Note: the PDK is modified. The flow below ran on IHP SG13G2 with a modified .lib file, in which the cells' delays, pin capacitances and power were randomly rescaled. The results are therefore not those of the original IHP SG13G2. The other PDK files (.lef, .gds, wire RC) are unchanged.

<file path="config.mk">
export PLATFORM = ihp-sg13g2
export DESIGN_NAME = uart_tx_arbiter
export DESIGN_NICKNAME = d
export VERILOG_FILES = /design/src/rtl/uart_tx_arbiter.sv
export SDC_FILE = /design/constraint.sdc
export NUM_CORES = 1
export LEC_CHECK = 0
export ABC_AREA = 1
export BUFFER_PORTS_ARGS = -buffer_cell sg13g2_buf_2
export CORE_MARGIN = 25
export CORE_UTILIZATION = 50
export CTS_CLUSTER_SIZE = 7
export DETAILED_ROUTE_END_ITERATION = 12
export HOLD_SLACK_MARGIN = 0.15
export LIB_FILES = /design/modified/sg13g2_stdcell_typ_1p20V_25C.lib
export PLACE_DENSITY_LB_ADDON = 0.25
export SKIP_CTS_REPAIR_TIMING = 1
export SKIP_LAST_GASP = 1
export SYNTH_ARGS = -nofsm -noshare
export SYNTH_HDL_FRONTEND = slang
export SYNTH_SLANG_ARGS = --single-unit
</file>
<file path="constraint.sdc">
create_clock -name clk -period 1.9 [get_ports clk]
set_input_delay 0.57 -clock clk [delete_from_list [all_inputs] [get_ports clk]]
set_output_delay 0.57 -clock clk [all_outputs]
set_load 0.01 [all_outputs]
</file>
<file path="src/rtl/uart_tx_arbiter.sv">
// Round-robin, packet-granular arbiter sharing one uart_tx among NUM_REQ clients.
// Optional grant-revocation timeout in FETCH enabled by defining UART_ARB_TIMEOUT_EN.
module uart_tx_arbiter #(
  parameter int NUM_REQ        = 4,
  parameter int DATA_BITS      = 8,
  parameter int TIMEOUT_CYCLES = 256
) (
  input  logic                         clk,
  input  logic                         rst,
  input  logic [NUM_REQ-1:0]           req_valid,
  input  logic [NUM_REQ*DATA_BITS-1:0] req_data,
  input  logic [NUM_REQ-1:0]           req_last,
  output logic [NUM_REQ-1:0]           req_ready,
  output logic [NUM_REQ-1:0]           grant,
  output logic                         active,
  output logic                         tx_send,
  output logic [DATA_BITS-1:0]         tx_data,
  input  logic                         tx_busy,
  output logic                         err_timeout
);

  localparam int IW = (NUM_REQ > 1) ? $clog2(NUM_REQ) : 1;

  typedef enum logic [2:0] {
    IDLE,
    FETCH,
    SEND,
    WAIT_BUSY,
    DRAIN
  } state_t;

  state_t               state;
  logic [IW-1:0]        ptr;
  logic [IW-1:0]        win;
  logic [IW-1:0]        arb_idx;
  logic [IW-1:0]        cand;
  logic                 arb_hit;
  logic                 last_q;
  logic                 win_valid;
  logic                 win_last;
  logic [DATA_BITS-1:0] win_data;

`ifdef UART_ARB_TIMEOUT_EN
  localparam int TW = $clog2(TIMEOUT_CYCLES + 1);
  logic [TW-1:0] tcnt;
  logic          err_q;
  assign err_timeout = err_q;
`else
  assign err_timeout = 1'b0;
`endif

  // Search starts one past the last winner, wrapping modulo NUM_REQ.
  always_comb begin
    arb_hit = 1'b0;
    arb_idx = '0;
    cand    = '0;
    for (int k = 1; k <= NUM_REQ; k++) begin
      cand = IW'((int'(ptr) + k) % NUM_REQ);
      if (!arb_hit && req_valid[cand]) begin
        arb_hit = 1'b1;
        arb_idx = cand;
      end
    end
  end

  assign win_valid = req_valid[win];
  assign win_last  = req_last[win];
  assign win_data  = req_data[int'(win)*DATA_BITS +: DATA_BITS];

  assign req_ready = (state == FETCH) ? grant : '0;
  assign active    = |grant;

  always_ff @(posedge clk or posedge rst) begin
    if (rst) begin
      state   <= IDLE;
      grant   <= '0;
      ptr     <= IW'(NUM_REQ - 1);
      win     <= '0;
      tx_send <= 1'b0;
      tx_data <= '0;
      last_q  <= 1'b0;
`ifdef UART_ARB_TIMEOUT_EN
      tcnt    <= '0;
      err_q   <= 1'b0;
`endif
    end else begin
`ifdef UART_ARB_TIMEOUT_EN
      err_q <= 1'b0;
`endif
      unique case (state)
        IDLE: begin
          if (arb_hit) begin
            grant <= NUM_REQ'(1) << arb_idx;
            ptr   <= arb_idx;
            win   <= arb_idx;
            state <= FETCH;
`ifdef UART_ARB_TIMEOUT_EN
            tcnt  <= '0;
`endif
          end
        end
        FETCH: begin
          if (win_valid) begin
            tx_data <= win_data;
            last_q  <= win_last;
            tx_send <= 1'b1;
            state   <= SEND;
`ifdef UART_ARB_TIMEOUT_EN
          end else if (tcnt == TW'(TIMEOUT_CYCLES - 1)) begin
            // Revoke; ptr already points at this winner, so it drops to lowest priority.
            grant <= '0;
            err_q <= 1'b1;
            state <= IDLE;
          end else begin
            tcnt <= tcnt + 1'b1;
`endif
          end
        end
        SEND: begin
          if (!tx_busy) begin
            tx_send <= 1'b0;
            state   <= WAIT_BUSY;
          end
        end
        WAIT_BUSY: begin
          if (tx_busy) begin
            state <= DRAIN;
          end
        end
        DRAIN: begin
          if (!tx_busy) begin
            if (last_q) begin
              grant <= '0;
              state <= IDLE;
            end else begin
              state <= FETCH;
`ifdef UART_ARB_TIMEOUT_EN
              tcnt  <= '0;
`endif
            end
          end
        end
        default: state <= IDLE;
      endcase
    end
  end

endmodule
</file>
<file path="ihp-sg13g2_excerpts/config.mk">
# Some lines of ihp-sg13g2/config.mk
# The design's config.mk overrides what is set with ?=.
export DONT_USE_CELLS += \
sg13g2_lgcp_1 \
sg13g2_sighold \
sg13g2_slgcp_1 \
sg13g2_dfrbp_2
export MIN_ROUTING_LAYER    ?= Metal2
export MAX_ROUTING_LAYER    ?= Metal5
</file>
<file path="ihp-sg13g2_excerpts/tech.lef">
# Some lines of ihp-sg13g2/lef/sg13g2_tech.lef
LAYER Metal1
  TYPE ROUTING ;
  DIRECTION HORIZONTAL ;
  PITCH 0.42 ;
  WIDTH 0.16 ;
END Metal1
LAYER Metal2
  TYPE ROUTING ;
  DIRECTION VERTICAL ;
  PITCH 0.48 ;
  WIDTH 0.20 ;
END Metal2
LAYER Metal3
  TYPE ROUTING ;
  DIRECTION HORIZONTAL ;
  PITCH 0.42 ;
  WIDTH 0.20 ;
END Metal3
LAYER Metal4
  TYPE ROUTING ;
  DIRECTION VERTICAL ;
  PITCH 0.48 ;
  WIDTH 0.20 ;
END Metal4
LAYER Metal5
  TYPE ROUTING ;
  DIRECTION HORIZONTAL ;
  PITCH 0.42 ;
  WIDTH 0.20 ;
END Metal5
# Some lines of ihp-sg13g2/lef/sg13g2_stdcell.lef
SITE CoreSite
  CLASS CORE ;
  SIZE 0.48 BY 3.78 ;
END CoreSite
</file>
<file path="ihp-sg13g2_excerpts/setRC.tcl">
# Some lines of ihp-sg13g2/setRC.tcl
# kohm/um and pF/um, for estimates until the routed wires are extracted.
set_layer_rc -layer Metal2 -resistance 2.53519E-03 -capacitance 1.69121E-04
set_layer_rc -layer Metal3 -resistance 1.54329E-03 -capacitance 1.82832E-04
set_layer_rc -layer Metal4 -resistance 6.31424E-04 -capacitance 1.66454E-04
set_layer_rc -layer Metal5 -resistance 6.84051E-04 -capacitance 8.57431E-05
set_wire_rc -signal -resistance 2.07259E-03 -capacitance 1.73072E-04
set_wire_rc -clock -resistance 2.48603E-03 -capacitance 1.44812E-04
</file>
<file path="ihp-sg13g2_excerpts/modified/cells.lib">
/* modified .lib (not the original values) */
/* An excerpt, not the whole library; the values are the modified ones that the flow read. Cells:
   for some kinds of gate, the type with the most total area after synthesis of run 1. It also
   covers part of the worst setup path after layout of run 1. Delay tables are given for some arcs
   of that path, cut to the rows and columns near its slews and loads. Further tables are examples,
   with their first few index points only. Other cells, attributes and tables are omitted. */
/* /design/modified/sg13g2_stdcell_typ_1p20V_25C.lib (modified) */
library (sg13g2_stdcell_typ_1p20V_25C) {
  delay_model : table_lookup;
  capacitive_load_unit (1,pf);
  leakage_power_unit : "1pW";
  time_unit : "1ns";
  voltage_unit : "1V";
  nom_voltage : 1.2;
  power_lut_template (POWER_7x7ds1) {
    variable_1 : input_transition_time;
    variable_2 : total_output_net_capacitance;
  }
  lu_table_template (TIMING_DELAY_7x7ds1) {
    variable_1 : input_net_transition;
    variable_2 : total_output_net_capacitance;
  }
  power_lut_template (passive_POWER_7x1ds1) {
    variable_1 : input_transition_time;
  }
  cell (sg13g2_a21oi_1) {
    area : 9.072;
    cell_leakage_power : 157.978;
    pin (Y) {
      direction : "output";
      function : "!((A1*A2)+B1)";
      max_capacitance : 0.3;
      timing () {
        related_pin : "A1";
        timing_sense : negative_unate;
        timing_type : combinational;
        cell_rise (TIMING_DELAY_7x7ds1) {
          index_1 ("0.0186, 0.0966");
          index_2 ("0.001, 0.0234, 0.039");
          values ( \
            "0.045972, 0.175129, 0.263361", \
            "0.0711948, 0.206939, 0.295587" \
          );
        }
      }
      internal_power () {
        related_pin : "B1";
        rise_power (POWER_7x7ds1) {
          index_1 ("0.0186, 0.0966");
          index_2 ("0.001, 0.0234, 0.039");
          values ( \
            "0.00291031, 0.00349098, 0.00343741", \
            "0.00283317, 0.00316801, 0.00323034" \
          );
        }
      }
    }
    pin (A1) {
      direction : "input";
      capacitance : 0.00277281;
    }
    pin (A2) {
      direction : "input";
      capacitance : 0.00280553;
    }
    pin (B1) {
      direction : "input";
      capacitance : 0.00264803;
    }
  }
  cell (sg13g2_and2_2) {
    area : 10.8864;
    cell_leakage_power : 225.042;
    pin (X) {
      direction : "output";
      function : "(A*B)";
      max_capacitance : 0.6;
      timing () {
        related_pin : "A";
        timing_sense : positive_unate;
        timing_type : combinational;
        cell_rise (TIMING_DELAY_7x7ds1) {
          index_1 ("0.0186, 0.0966");
          index_2 ("0.001, 0.0468");
          values ( \
            "0.128046, 0.249455", \
            "0.18477, 0.307492" \
          );
        }
      }
    }
    pin (A) {
      direction : "input";
      capacitance : 0.00253864;
    }
    pin (B) {
      direction : "input";
      capacitance : 0.00255322;
    }
  }
  cell (sg13g2_buf_16) {
    area : 45.36;
    cell_leakage_power : 1593.2;
    pin (X) {
      direction : "output";
      function : "A";
      max_capacitance : 4.8;
    }
    pin (A) {
      direction : "input";
      capacitance : 0.0153449;
    }
  }
  cell (sg13g2_buf_2) {
    area : 9.072;
    pin (X) {
      direction : "output";
      function : "A";
      max_capacitance : 0.6;
      timing () {
        related_pin : "A";
        timing_sense : positive_unate;
        timing_type : combinational;
        cell_rise (TIMING_DELAY_7x7ds1) {
          index_1 ("0.0186, 0.0966");
          index_2 ("0.001, 0.0468");
          values ( \
            "0.0897093, 0.201923", \
            "0.149613, 0.263557" \
          );
        }
      }
    }
    pin (A) {
      direction : "input";
      capacitance : 0.00235733;
    }
  }
  cell (sg13g2_dfrbpq_1) {
    area : 48.9888;
    cell_leakage_power : 541.147;
    pin (Q) {
      direction : "output";
      function : "IQ";
      max_capacitance : 0.3;
    }
    pin (CLK) {
      direction : "input";
      capacitance : 0.00221574;
      internal_power () {
        rise_power (passive_POWER_7x1ds1) {
          index_1 ("0.0186, 0.0966");
          values ( \
            "0.0115991, 0.0111935" \
          );
        }
      }
    }
    pin (D) {
      direction : "input";
      capacitance : 0.0011357;
    }
    pin (RESET_B) {
      direction : "input";
      capacitance : 0.00406933;
    }
    ff (IQ,IQN) {
      clear : "RESET_B'";
      clocked_on : "CLK";
      next_state : "D";
    }
  }
  cell (sg13g2_dfrbpq_2) {
    area : 50.8032;
    pin (Q) {
      direction : "output";
      function : "IQ";
      max_capacitance : 0.6;
      timing () {
        related_pin : "CLK";
        timing_sense : non_unate;
        timing_type : rising_edge;
        cell_rise (TIMING_DELAY_7x7ds1) {
          index_1 ("0.0186, 0.0966");
          index_2 ("0.001, 0.0468, 0.078");
          values ( \
            "0.266292, 0.3804, 0.449658", \
            "0.325995, 0.440088, 0.509294" \
          );
        }
      }
    }
    pin (CLK) {
      direction : "input";
      capacitance : 0.00222325;
    }
    pin (D) {
      direction : "input";
      capacitance : 0.00113862;
    }
    pin (RESET_B) {
      direction : "input";
      capacitance : 0.00410458;
    }
    ff (IQ,IQN) {
      clear : "RESET_B'";
      clocked_on : "CLK";
      next_state : "D";
    }
  }
  cell (sg13g2_inv_1) {
    area : 5.4432;
    cell_leakage_power : 105.215;
    pin (Y) {
      direction : "output";
      function : "!(A)";
      max_capacitance : 0.3;
    }
    pin (A) {
      direction : "input";
      capacitance : 0.00229396;
    }
  }
  cell (sg13g2_inv_2) {
    area : 7.2576;
    pin (Y) {
      direction : "output";
      function : "!(A)";
      max_capacitance : 0.6;
      timing () {
        related_pin : "A";
        timing_sense : negative_unate;
        timing_type : combinational;
        cell_fall (TIMING_DELAY_7x7ds1) {
          index_1 ("0.0186, 0.0966, 0.174");
          index_2 ("0.001, 0.0468, 0.078");
          values ( \
            "0.0302799, 0.125417, 0.185773", \
            "0.0598817, 0.205186, 0.27132", \
            "0.0751838, 0.264582, 0.342321" \
          );
        }
      }
    }
    pin (A) {
      direction : "input";
      capacitance : 0.0045399;
    }
  }
  cell (sg13g2_inv_4) {
    area : 10.8864;
    pin (Y) {
      direction : "output";
      function : "!(A)";
      max_capacitance : 1.2;
      timing () {
        related_pin : "A";
        timing_sense : negative_unate;
        timing_type : combinational;
        cell_fall (TIMING_DELAY_7x7ds1) {
          index_1 ("0.0186, 0.0966, 0.174");
          index_2 ("0.001, 0.0936, 0.156");
          values ( \
            "0.0284631, 0.1262, 0.18715", \
            "0.0559655, 0.205935, 0.27224", \
            "0.0698843, 0.265347, 0.343642" \
          );
        }
      }
    }
    pin (A) {
      direction : "input";
      capacitance : 0.00897688;
    }
  }
  cell (sg13g2_nand2_1) {
    area : 7.2576;
    cell_leakage_power : 64.9965;
    pin (Y) {
      direction : "output";
      function : "!(A*B)";
      max_capacitance : 0.3;
      timing () {
        related_pin : "A";
        timing_sense : negative_unate;
        timing_type : combinational;
        cell_rise (TIMING_DELAY_7x7ds1) {
          index_1 ("0.0186, 0.0966");
          index_2 ("0.001, 0.0234");
          values ( \
            "0.0415739, 0.158954", \
            "0.0799812, 0.237009" \
          );
        }
      }
    }
    pin (A) {
      direction : "input";
      capacitance : 0.00259734;
    }
    pin (B) {
      direction : "input";
      capacitance : 0.00268031;
    }
  }
  cell (sg13g2_nor2_1) {
    area : 7.2576;
    cell_leakage_power : 81.265;
    pin (Y) {
      direction : "output";
      function : "!(A+B)";
      max_capacitance : 0.3;
      timing () {
        related_pin : "B";
        timing_sense : negative_unate;
        timing_type : combinational;
        cell_rise (TIMING_DELAY_7x7ds1) {
          index_1 ("0.0186, 0.0966");
          index_2 ("0.001, 0.0234, 0.039");
          values ( \
            "0.036507, 0.172921, 0.265716", \
            "0.0600678, 0.209284, 0.302182" \
          );
        }
      }
      internal_power () {
        related_pin : "B";
        rise_power (POWER_7x7ds1) {
          index_1 ("0.0186, 0.0966, 0.174");
          index_2 ("0.001, 0.0234");
          values ( \
            "0.00328496, 0.00389937", \
            "0.00316228, 0.00352688", \
            "0.00338889, 0.00349435" \
          );
        }
      }
    }
    pin (A) {
      direction : "input";
      capacitance : 0.00258458;
    }
    pin (B) {
      direction : "input";
      capacitance : 0.0024812;
    }
  }
  cell (sg13g2_nor3_2) {
    area : 16.3296;
    pin (Y) {
      direction : "output";
      function : "!(A+B+C)";
      max_capacitance : 0.6;
      timing () {
        related_pin : "B";
        timing_sense : negative_unate;
        timing_type : combinational;
        cell_rise (TIMING_DELAY_7x7ds1) {
          index_1 ("0.0186, 0.0966, 0.174");
          index_2 ("0.001, 0.0468, 0.078");
          values ( \
            "0.0666384, 0.277477, 0.418844", \
            "0.0919209, 0.307443, 0.449368", \
            "0.106919, 0.334415, 0.476612" \
          );
        }
      }
    }
    pin (A) {
      direction : "input";
      capacitance : 0.00489574;
    }
    pin (B) {
      direction : "input";
      capacitance : 0.00488903;
    }
    pin (C) {
      direction : "input";
      capacitance : 0.00473607;
    }
  }
  cell (sg13g2_o21ai_1) {
    area : 9.072;
    cell_leakage_power : 201.358;
    pin (Y) {
      direction : "output";
      function : "!((A1+A2)*B1)";
      max_capacitance : 0.3;
      timing () {
        related_pin : "A1";
        timing_sense : negative_unate;
        timing_type : combinational;
        cell_rise (TIMING_DELAY_7x7ds1) {
          index_1 ("0.0186, 0.0966");
          index_2 ("0.001, 0.0234, 0.039");
          values ( \
            "0.0802098, 0.268352, 0.397181", \
            "0.114418, 0.307238, 0.436406" \
          );
        }
      }
    }
    pin (A1) {
      direction : "input";
      capacitance : 0.00354013;
    }
    pin (A2) {
      direction : "input";
      capacitance : 0.00350763;
    }
    pin (B1) {
      direction : "input";
      capacitance : 0.00337011;
    }
  }
  cell (sg13g2_tielo) {
    area : 7.2576;
    cell_leakage_power : 101.234;
    pin (L_LO) {
      direction : "output";
      function : "0";
    }
  }
  cell (sg13g2_xnor2_1) {
    area : 14.5152;
    cell_leakage_power : 229.825;
    pin (Y) {
      direction : "output";
      function : "!(A^B)";
      max_capacitance : 0.3;
      timing () {
        related_pin : "A";
        timing_sense : non_unate;
        timing_type : combinational;
        cell_rise (TIMING_DELAY_7x7ds1) {
          index_1 ("0.0186, 0.0966");
          index_2 ("0.001, 0.0234, 0.039");
          values ( \
            "0.0587478, 0.201328, 0.298455", \
            "0.0884928, 0.23607, 0.333589" \
          );
        }
      }
    }
    pin (A) {
      direction : "input";
      capacitance : 0.00399147;
    }
    pin (B) {
      direction : "input";
      capacitance : 0.0036127;
    }
  }
}
</file>
# results with the modified .lib
### The excerpt's cells in the synthesized netlist of run 1

Instances and area:

| cell | count | total area (µm²) |
|---|---|---|
| dfrbpq_1 | 21 | 1028.8 |
| nor2_1 | 70 | 508.0 |
| a21oi_1 | 39 | 353.8 |
| inv_1 | 40 | 217.7 |
| nor3_2 | 6 | 98.0 |
| inv_2 | 8 | 58.1 |
| buf_16 | 1 | 45.4 |
| buf_2 | 5 | 45.4 |
| nand2_1 | 3 | 21.8 |
| xnor2_1 | 1 | 14.5 |
| and2_2 | 1 | 10.9 |
| o21ai_1 | 1 | 9.1 |
| tielo | 1 | 7.3 |
| types not in the excerpt (13) | 54 | 609.6 |
| total | 251 | 3028.2 |

### Cell delays on the worst setup path of the routed design of run 1

Loads are pin plus wire capacitance. Wire resistance can move a delay away from a plain table lookup.

| start of the path | value |
|---|---|
| kind | register to output |
| clock arrival at the launching flip-flop | 0.3164 ns |

Arcs:

| cell | pins | transitions | input wire delay (ns) | input transition (ns) | fanout | load (pF) | arc delay (ns) | arrival at the output (ns) |
|---|---|---|---|---|---|---|---|---|
| dfrbpq_2 | CLK->Q | rise->rise | 0.0000 | 0.0640 | 4 | 0.0186 | 0.3447 | 0.6611 |
| inv_2 | A->Y | rise->fall | 0.0002 | 0.0798 | 3 | 0.0160 | 0.0975 | 0.7589 |
| nor3_2 | B->Y | fall->rise | 0.0002 | 0.0702 | 3 | 0.0165 | 0.1558 | 0.9149 |
| inv_4 | A->Y | rise->fall | 0.0002 | 0.1451 | 5 | 0.0174 | 0.0962 | 1.0112 |
| nor2_1 | B->Y | fall->rise | 0.0002 | 0.0665 | 1 | 0.0046 | 0.0742 | 1.0856 |
| buf_2 | A->X | rise->rise | 0.0000 | 0.0650 | 1 | 0.0128 | 0.1544 | 1.2401 |

| end of the path | value |
|---|---|
| arrival time | 1.2402 ns |
| data required time | 1.3300 ns |
| slack | 0.0898 ns |

# results with the modified .lib
==> results.md, run 1 <==
* Status: completed
* Lkg Pwr at 0.236 uW
* Synth Register Bits at 21
* N_diodes at 0
* Max-slew violation count at 0
* Inst Count DP at 316
* Crit Path Class: reg -> out
* Worst reg2reg setup slack at 0.26 ns
* Routed len/inst at 20.6 um
* Synth Warn # at 1
* Relative slew slack at 86.0%
* Clock root buffer: buf_4
* Period utilization at 95.3%
* Max IR drop VDD at 0.00979 V
* First-pass GRT wire length at 10800 um
* Largest net degree at the start of global routing at 9
* Well Taps at 0
* Worst r2r src: ptr[0]
* Critical path fanouts, max at 5
* Synth cell types at 26
* Crit end category: primary output
* Final Hold Vio Count at 0
* Post-Syn Instances at 251
* Final wirelength at 6790 um
* Clock Path Buffers at 2
* Syn_nets at 294
* Initial drt markers at 88
* Post-Layout Cell Count at 329
* Tmin final at 1.81 ns
* Share of layout cells above drive strength 1 at 35.0%
* Max-fanout violation count at 0
* Post-route DRC violation count at 0
* Total CTS buffers at 5
* Reg clk slew, reported paths at 0.06 ns
* CTS tree: built
* Total clock sinks at 21
* Total GRT Usage at 5.98%
* WP data arrival at 1.24 ns
* CP Data Required Time at 1.33 ns
* Post-DP HPWL at 5810 um
* Final setup fails at 0
* Antenna violations before repair at 0
* DRT Pass-1 Iters at 4
* Fin nets at 371
* Hold crit path type: reg -> reg
* Worst reg2reg endpoint: ptr[0]
* Via-to-Cell Ratio at 5.15
* Top-level I/O count at 62
* Die H at 128 um
* Via count at 1693
* GP Congestion at 0.524
* Congestion Overflow GR at 0
* Cells on worst reg2reg path at 10
* Startpoint class of the critical path: flip-flop
* Core area at 5840 um2
* DR top layer: Metal4
* Mapped Avg Cell Area at 12.1 um2
* Initial core utilization at 51.8%
* Slew @ Worst Pin at 0.350 ns
* Die Footprint at 16300 um2
* Worst clock skew at 0.00272 ns
* Final WS setup at 0.0898 ns
* Pwr/cell area at 777 nW/um2
* Vias in the first global route at 1736
* CP endpoint: req_ready[1]
* Max Clk Rate at 0.552 GHz
* Fillers at 329
* Place WS at 0.129 ns
* Mapped Area at 3030 um2
* Sum of routed wire segments on Metal2 at 3920 um
* Reg area at 1030 um2
* Count of input and output buffers at 60
* Final antenna-violating net count at 0
* Routed wl Metal4 at 207 um
* Layout Area Growth over Synthesis at 22.4%
* Row count at 20
* Final core utilization at 63.4%
* Footprint of the multi-input gates at 1550 um2
* Maxcap violations at 0
* Crit path launch: state[0]
* Metal3 wire length at 2660 um
* Post-synthesis sequential area ratio at 34.0%
* DIE WIDTH at 128 um
* H-tree depth at 2
* Worst skew pair latency at 0.32 ns
sequential cells by signal (all words and copies together) (netlist names):
signal / cells
tx_data: 8
ptr: 2
grant: 4
last_q: 1
tx_send: 1
win: 2
state: 3
worst max-delay path, stage by stage, from the launching register on:
cell and delay (ns):
dfrbpq_2 0.34, inv_2 0.10, nor3_2 0.16, inv_4 0.10
nor2_1 0.07, buf_2 0.15
cell families (layout without fill, tap and decap cells):
kind of cell | count (synthesis) | in the layout | share of synthesized area [%]
compound gates | 46 | 46 | 14.7
xor+xnor | 2 | 2 | 0.959
buf+inv | 59 | 137 | 14.6
flops | 21 | 21 | 34.0
other cells | 1 | 1 | 0.240
simple gates | 122 | 122 | 35.5
through the flow:
stage / hold WS, ns / cell area (um2) / setup TNS (ns) / total power (uW)
floorplan: 0.414 / 3030 / 0 / 2200
global placement: 0.413 / 3570 / 0 / 2530
detailed placement: 0.412 / 3570 / 0 / 2560
CTS: 0.446 / 3670 / 0 / 2860
global route: 0.460 / 3710 / -0.0558 / 3110
finish: 0.437 / 3710 / 0 / 2880
cells in the final DEF (no fill, tap or decap):
cell type,n
a21oi_1,39
xor2_1,1
buf_2,65
nor2_1,70
nor4_2,1
tielo,1
o21ai_1,1
dfrbpq_2,1
nor2_2,15
and2_2,1
inv_1,40
nand2_1,3
nor3_1,16
nand4_1,1
inv_2,7
buf_4,5
buf_8,1
a21oi_2,5
nor2b_2,3
nor2b_1,4
nand2_2,2
dfrbpq_1,20
inv_8,2
xnor2_1,1
inv_4,1
a22oi_1,1
buf_1,16
nor3_2,6
synthesized netlist by cell type, drive strengths merged:
cell	count	area share (%)
inv	50	10
nand4	1	0.36
xnor2	1	0.48
o21ai	1	0.30
xor2	1	0.48
nor4	1	0.72
nor3	22	8.0
dfrbpq	21	34
tielo	1	0.24
nor2b	7	2.5
nand2	5	1.4
buf	9	4.3
a22oi	1	0.36
a21oi	44	14
nor2	85	22
and2	1	0.36
per-layer routing:
| layer | track usage (%) | vias to the layer above |
|---|---|---|
| Metal3 | 8.53 | 42 |
| Metal2 | 16.3 | 704 |
| Metal5 | 0 | - |
| Metal1 | - | 947 |
| Metal4 | 0 | 0 |
how the worst min path moves through the flow:
stage / end / slack [ns] / depth (start not counted) / from
after floorplan: last_q / 0.41 / 2 / last_q
after global placement: tx_data[1] / 0.41 / 2 / tx_data[1]
after detailed placement: tx_data[2] / 0.41 / 2 / tx_data[2]
after CTS: tx_data[7] / 0.45 / 2 / tx_data[7]
after global routing: tx_data[6] / 0.46 / 2 / tx_data[6]
final: tx_data[7] / 0.44 / 2 / tx_data[7]
power breakdown:
part | switching (uW) | total (uW) | internal, uW
registers | 96.6 | 1030 | 937
clock network | 92.8 | 305 | 212
logic | 723 | 1540 | 821
total | 912 | 2880 | 1970
cell type report:
type,instances,area share [%]
tie cells,1,0.196
clock buffers,8,2.69
repair buffers,79,18.9
inverters,50,8.52
flip-flops and latches,21,27.8
multi-input cells,170,41.9
Power figures use the tool's default switching activity.
==> run 2: changes to the inputs <==
--- a/config.mk
+++ b/config.mk
@@ -7,6 +7,7 @@
 export LEC_CHECK = 0
 export ABC_AREA = 1
 export BUFFER_PORTS_ARGS = -buffer_cell sg13g2_buf_2
+export CORE_ASPECT_RATIO = 0.75
 export CORE_MARGIN = 25
 export CORE_UTILIZATION = 50
 export CTS_CLUSTER_SIZE = 7
@@ -14,7 +15,6 @@
 export HOLD_SLACK_MARGIN = 0.15
 export LIB_FILES = /design/modified/sg13g2_stdcell_typ_1p20V_25C.lib
 export PLACE_DENSITY_LB_ADDON = 0.25
-export SKIP_CTS_REPAIR_TIMING = 1
 export SKIP_LAST_GASP = 1
 export SYNTH_ARGS = -nofsm -noshare
 export SYNTH_HDL_FRONTEND = slang
# results with the modified .lib
==> results.md, run 2 (same netlist as run 1, synthesis figures left out) <==
* Total CTS buffers at 5 (unchanged)
* Final wirelength at 6980 um (+2.9%)
* Final WS setup at 0.120 ns (+0.0299 ns)
* Via-to-Cell Ratio at 5.03 (-2.2%)
* Relative slew slack at 87.7% (+1.6 points)
* CTS tree: built
* Die H at 117 um (-8.2%)
* Max-fanout violation count at 0 (unchanged)
* Largest register FFs at 8 (unchanged)
* DRT Pass-1 Iters at 4 (unchanged)
* Share of layout cells above drive strength 1 at 35.9% (+0.94 points)
* Max Clk Rate at 0.562 GHz (+1.7%)
* Lkg Pwr at 0.219 uW (-7.1%)
* Slowest stage cell, crit path: dfrbpq_1
* Die Footprint at 16400 um2 (+0.49%)
* Routed len/inst at 21.4 um (+3.8%)
* Pwr/cell area at 780 nW/um2 (+0.35%)
* Well Taps at 0 (unchanged)
* Place WS at 0.172 ns (+0.0430 ns)
* Core area at 5740 um2 (-1.8%)
* Crit end category: primary output
* Max IR drop VDD at 0.00538 V (-45%)
* Cell family with most CP delay: flip-flops
* Critical path's largest stage delay at 0.34 ns (about the same)
* H-tree depth at 2 (unchanged)
* Initial core utilization at 52.8% (+0.95 points)
* Period utilization at 93.7% (-1.6 points)
* Largest net degree at the start of global routing at 9 (unchanged)
* Worst skew pair latency at 0.33 ns (about the same)
* Row count at 17 (-15%)
* Final antenna-violating net count at 0 (unchanged)
* Unrepaired setup endpoints after global routing: no
* Hold crit path type: reg -> reg
* CP Cell Sequence: inv_2, nand4_1, buf_2
* Total GRT Usage at 5.96% (-0.011 points)
* Tmin final at 1.78 ns (-0.0299 ns)
* Hold Buf Count CTS at 0
* TNS Setup at 0 ns (unchanged)
* Clock root buffer: buf_4
* Final setup fails at 0 (unchanged)
* Biggest regs: tx_data x8, grant x4, state x3
* Via count at 1640 (-3.1%)
* Post-route DRC violation count at 0 (unchanged)
* WP data arrival at 1.21 ns (-0.03 ns)
* Crit Path Class: reg -> out
* Clock Path Buffers at 2 (unchanged)
* GP Congestion at 0.489 (-6.6%)
* Post-DP HPWL at 6110 um (+5.3%)
* Reg clk slew, reported paths at 0.07 ns (about the same)
* Most frequent cells in the layout: nor2_1, buf_2, a21oi_1, inv_1, dfrbpq_1
* Top-level I/O count at 62 (unchanged)
* Fillers at 346 (+5.2%)
* DIE WIDTH at 140 um (+9.4%)
* Max-slew violation count at 0 (unchanged)
* Total clock sinks at 21 (unchanged)
* Antenna violations before repair at 0 (unchanged)
* N_diodes at 0 (unchanged)
* Congestion Overflow GR at 0 (unchanged)
* First-pass GRT wire length at 10900 um (+1.6%)
* Worst clock skew at 0.00750 ns (+0.00479 ns)
* Vias in the first global route at 1786 (+2.9%)
* Layout Area Growth over Synthesis at 21.3%
* Metal3 wire length at 2840 um (+6.8%)
* Critical path fanouts, max at 3 (-2)
* CP Data Required Time at 1.33 ns (about the same)
* Initial drt markers at 66 (-25%)
* Routed wl Metal4 at 100 um (-52%)
* Count of input and output buffers at 60 (unchanged)
* Slew @ Worst Pin at 0.309 ns (-0.0411 ns)
* Startpoint class of the critical path: flip-flop
* Sum of routed wire segments on Metal2 at 4040 um (+3.0%)
* Status: completed
* Largest Register: tx_data
* Commonest non-fill, non-tap cell in the layout: nor2_1
* Fin nets at 368 (-0.81%)
* Critical path buffers and inverters at 2 (-1)
* Maxcap violations at 0 (unchanged)
* Final Hold Vio Count at 0 (unchanged)
==> run 2: worst paths after layout <==
check / end / cells past startpoint / slack (ns) / start
hold / removal: tx_data[1] / 2 / 0.44 / tx_data[1]
hold reg to reg: tx_data[1] / 2 / 0.44 / tx_data[1]
setup reg to reg: tx_data[7] / 7 / 0.19 / win[0]
max in group asynchronous: last_q / 3 / 0.79 / rst
min in group asynchronous: tx_data[0] / 2 / 0.79 / rst
setup / recovery: active / 3 / 0.12 / grant[2]
==> run 2: power by group <==
group,switching [uW],internal [uW],total [uW]
Combinational,723,796,1520
Sequential,101,939,1040
Clock,95.9,212,308
Total,920,1950,2870
==> run 2: layout make-up <==
type                    instances  area, um2  area share, %
clock buffers                   8       99.8           2.72
multi-input cells             170       1550           42.2
tie cells                       1       7.26          0.198
inverters                      50        319           8.69
repair buffers                 76        664           18.1
flip-flops and latches         21       1030           28.1
==> run 2: metrics by stage <==
step                      hold slack, ns  total power (uW)  util [%]  instances  instance area, um2
after floorplan                    0.414              2200         -        251                3030
after global placement             0.412              2530      62.1        318                3560
after detailed placement           0.414              2570      62.1        318                3560
after CTS                          0.448              2880      63.9        326                3660
after global routing               0.470              3100      64.0        326                3670
final                              0.440              2870      64.0        326                3670
==> run 2: what timing repair did <==
item	CTS	global route
setup buffers	0	0
gates resized for setup	0	5
endpoints found under the setup margin	0	5
==> run 2: worst min-delay path: stages (launching register included) <==
cell,delay [ns]
dfrbpq_1,0.30
nor2_1,0.07
a21oi_1,0.03
==> run 2: metal layers <==
layer / vias to the layer above / share of wire (%) / global-route usage (%)
Metal1: 943 / - / -
Metal2: 668 / 58 / 15.5
Metal3: 29 / 41 / 9.11
Metal4: 0 / 1.4 / 0
Metal5: - / 0 / 0
==> run 3: changes to the inputs <==
--- a/config.mk
+++ b/config.mk
@@ -5,11 +5,9 @@
 export SDC_FILE = /design/constraint.sdc
 export NUM_CORES = 1
 export LEC_CHECK = 0
-export ABC_AREA = 1
 export BUFFER_PORTS_ARGS = -buffer_cell sg13g2_buf_2
-export CORE_ASPECT_RATIO = 0.75
 export CORE_MARGIN = 25
-export CORE_UTILIZATION = 50
+export CORE_UTILIZATION = 49
 export CTS_CLUSTER_SIZE = 7
 export DETAILED_ROUTE_END_ITERATION = 12
 export HOLD_SLACK_MARGIN = 0.15
# results with the modified .lib
==> results.md, run 3 <==
* Status: completed
* Max Clk Rate at 0.553 GHz (-1.5%)
* Inst Count DP at 178 (-44%)
* Post-Layout Cell Count at 188 (-42%)
* GP Congestion at 0.596 (+22%)
* Dominant cell type by area after synthesis: dfrbpq_1
* Final Hold Vio Count at 0 (unchanged)
* WP data arrival at 1.24 ns (+0.03 ns)
* Vias in the first global route at 1148 (-36%)
* Initial core utilization at 52.3% (-0.47 points)
* Die H at 118 um (+0.63%)
* Layout Area Growth over Synthesis at 29.7%
* Pwr/cell area at 830 nW/um2 (+6.4%)
* H-tree depth at 2 (unchanged)
* Count of input and output buffers at 60 (unchanged)
* Largest Register: tx_data
* Fin nets at 230 (-38%)
* Core area at 4350 um2 (-24%)
* Top cells by area, synth: dfrbpq_1, mux4_1, mux2_1, o21ai_1, nand2_1
* Post-synthesis sequential area ratio at 45.2% (+11 points)
* Initial drt markers at 130 (+97%)
* Congestion Overflow GR at 0 (unchanged)
* Maxcap violations at 0 (unchanged)
* Tmin final at 1.81 ns (+0.0275 ns)
* CP most frequent cell: nor2b_2
* CTS tree: built
* First-pass GRT wire length at 8300 um (-24%)
* Max IR drop VDD at 0.00660 V (+23%)
* Yosys top cell area share at 45.2% (+11 points)
* Clock root buffer: buf_2
* Total clock sinks at 21 (unchanged)
* Post-route DRC violation count at 0 (unchanged)
* Reg clk slew, reported paths at 0.08 ns (about the same)
* Reg area at 1030 um2 (-0.18%)
* Crit end category: primary output
* Syn_nets at 154 (-48%)
* Final antenna-violating net count at 0 (unchanged)
* Synth cell types at 25 (-3.8%)
* Placed cell area at 2860 um2 (-20%)
* Unrepaired setup endpoints after global routing: yes
* Period utilization at 95.1% (+1.4 points)
* Footprint of the multi-input gates at 1160 um2 (-25%)
* Lkg Pwr at 0.162 uW (-26%)
* Total CTS buffers at 5 (unchanged)
* DIE WIDTH at 118 um (-16%)
* Worst clock skew at 0.00651 ns (-0.000996 ns)
* Max-slew violation count at 0 (unchanged)
* Antenna violations before repair at 0 (unchanged)
* Synth Warn # at 1 (unchanged)
* Fillers at 210 (-39%)
* Post-DP HPWL at 4750 um (-22%)
* Crit Path Class: reg -> out
* Prevailing post-synth register cell: dfrbpq_1
* Total GRT Usage at 5.59% (-0.37 points)
* Hold crit path type: reg -> reg
* Final WS setup at 0.0922 ns (-0.0275 ns)
* Most frequent cells in the layout: buf_2, dfrbpq_1, mux2_1
* Well Taps at 0 (unchanged)
* Top-level I/O count at 62 (unchanged)
* Slew @ Worst Pin at 0.444 ns (+0.135 ns)
* Commonest non-fill, non-tap cell in the layout: buf_2
* Synth Register Bits at 21 (unchanged)
* Largest register FFs at 8 (unchanged)
* N_diodes at 0 (unchanged)
* CP Data Required Time at 1.33 ns (about the same)
* DRT Pass-1 Iters at 4 (unchanged)
* Final wirelength at 5440 um (-22%)
* Final setup fails at 0 (unchanged)
* Via-to-Cell Ratio at 5.62 (+12%)
* Final instance area at 2950 um2 (-20%)
* Final core utilization at 67.8% (+3.8 points)
* Slowest stage cell, crit path: dfrbpq_1
* CP Cell Sequence: nor2b_2, nor2b_2, and2_1, buf_2
* Cell with the most instances after synthesis: dfrbpq_1
* Biggest regs: tx_data x8, grant x4, state x3
* Critical path's largest stage delay at 0.32 ns (-0.02 ns)
* Routed len/inst at 28.9 um (+35%)
* Share of layout cells above drive strength 1 at 41.5% (+5.6 points)
* Relative slew slack at 82.3% (-5.4 points)
* TNS Setup at 0 ns (unchanged)
* Max-fanout violation count at 0 (unchanged)
* Post-Syn Instances at 111 (-56%)
* Place WS at -0.0236 ns (-0.195 ns)
* Commonest cells in the netlist: dfrbpq_1, mux2_1, mux4_1, o21ai_1, nand2_1
* Startpoint class of the critical path: flip-flop
* Mapped Area at 2280 um2 (-25%)
* Clock Path Buffers at 2 (unchanged)
* Worst skew pair latency at 0.33 ns (about the same)
* Critical path fanouts, max at 4 (+1)
* Row count at 17 (unchanged)
* Mapped Avg Cell Area at 20.5 um2 (+70%)
* Largest net degree at the start of global routing at 9 (unchanged)
* Die Footprint at 14000 um2 (-15%)
* Via count at 1056 (-36%)
[run 3: changes by cell type in the layout (fill, tap and decap cells not counted), sizes merged, moves of 2 or more]
| cell | delta |
|---|---|
| or2 | +2 |
| or4 | +2 |
| mux2 | +11 |
| o21ai | +9 |
| nand3b | +3 |
| nor2 | -82 |
| buf | -2 |
| inv | -47 |
| nand2 | +5 |
| a21oi | -39 |
| and2 | +4 |
| nor3 | -21 |
| mux4 | +10 |
| nand2b | +6 |
[run 3: per-layer routing]
| metal | vias up | part of all wire (%) | wire length (um) | global-route usage [%] |
|---|---|---|---|---|
| Metal5 | - | 0 | 0 | 0 |
| Metal4 | 0 | 2.4 | 130 | 0 |
| Metal3 | 23 | 45 | 2420 | 8.27 |
| Metal2 | 452 | 53 | 2890 | 14.9 |
| Metal1 | 581 | - | - | - |
[run 3: kinds of logic after synthesis]
family	count (synthesis)	synth area share, %
multiplexers	21	25.5
buffers and inverters	8	3.83
AND/OR/NAND/NOR	42	17.6
other	1	0.319
flip-flops	21	45.2
AO/OA/AOI/OAI	18	7.49
[run 3: repair_timing]
action | 4_1_cts | 5_1_grt
cloned | 0 | 0
gates resized for setup | 2 | 1
endpoints found under the setup margin | 4 | 6
hold buffers | 0 | 0
setup buffers | 1 | 1
hold endpoints to repair | 0 | 0
pin swaps | 0 | 2
[run 3: where the power goes]
group	internal [uW]	switching [uW]	total (uW)
clock network	136	82.5	219
logic	859	353	1210
registers	929	89.8	1020
total	1920	526	2450
[run 3: worst paths after layout]
| check | startpoint | to | slack, ns | cells after the start |
|---|---|---|---|---|
| worst max-delay path | state[0] | req_ready[1] | 0.09 | 4 |
| worst min-delay path | tx_send | tx_send | 0.52 | 2 |
| worst max register to register | state[2] | grant[3] | 0.15 | 6 |
| worst min register to register | tx_send | tx_send | 0.52 | 2 |
| max in group asynchronous | rst | state[0] | 0.75 | 3 |
| min in group asynchronous | rst | tx_data[5] | 0.82 | 2 |
[run 3: stage by stage]
| stage | hold slack, ns | total power, uW |
|---|---|---|
| final | 0.519 | 2450 |
| after CTS | 0.520 | 2450 |
| after floorplan | 0.469 | 1900 |
| after global placement | 0.488 | 2200 |
| after global routing | 0.548 | 2580 |
| after detailed placement | 0.482 | 2240 |
[run 3: layout make-up]
| cell class | instances | share of cell area (%) |
|---|---|---|
| clock buffers | 8 | 2.46 |
| inverters | 3 | 0.554 |
| multi-input cells | 81 | 39.2 |
| repair buffers | 74 | 22.6 |
| flip-flops and latches | 21 | 34.9 |
| tie cells | 1 | 0.246 |
[run 3: worst max-delay path: cells and delay by family, from the launching register on]
family                 cells  cell delay, ns
AND/OR/NAND/NOR            3            0.44
flip-flops                 1            0.32
buffers and inverters      1            0.15
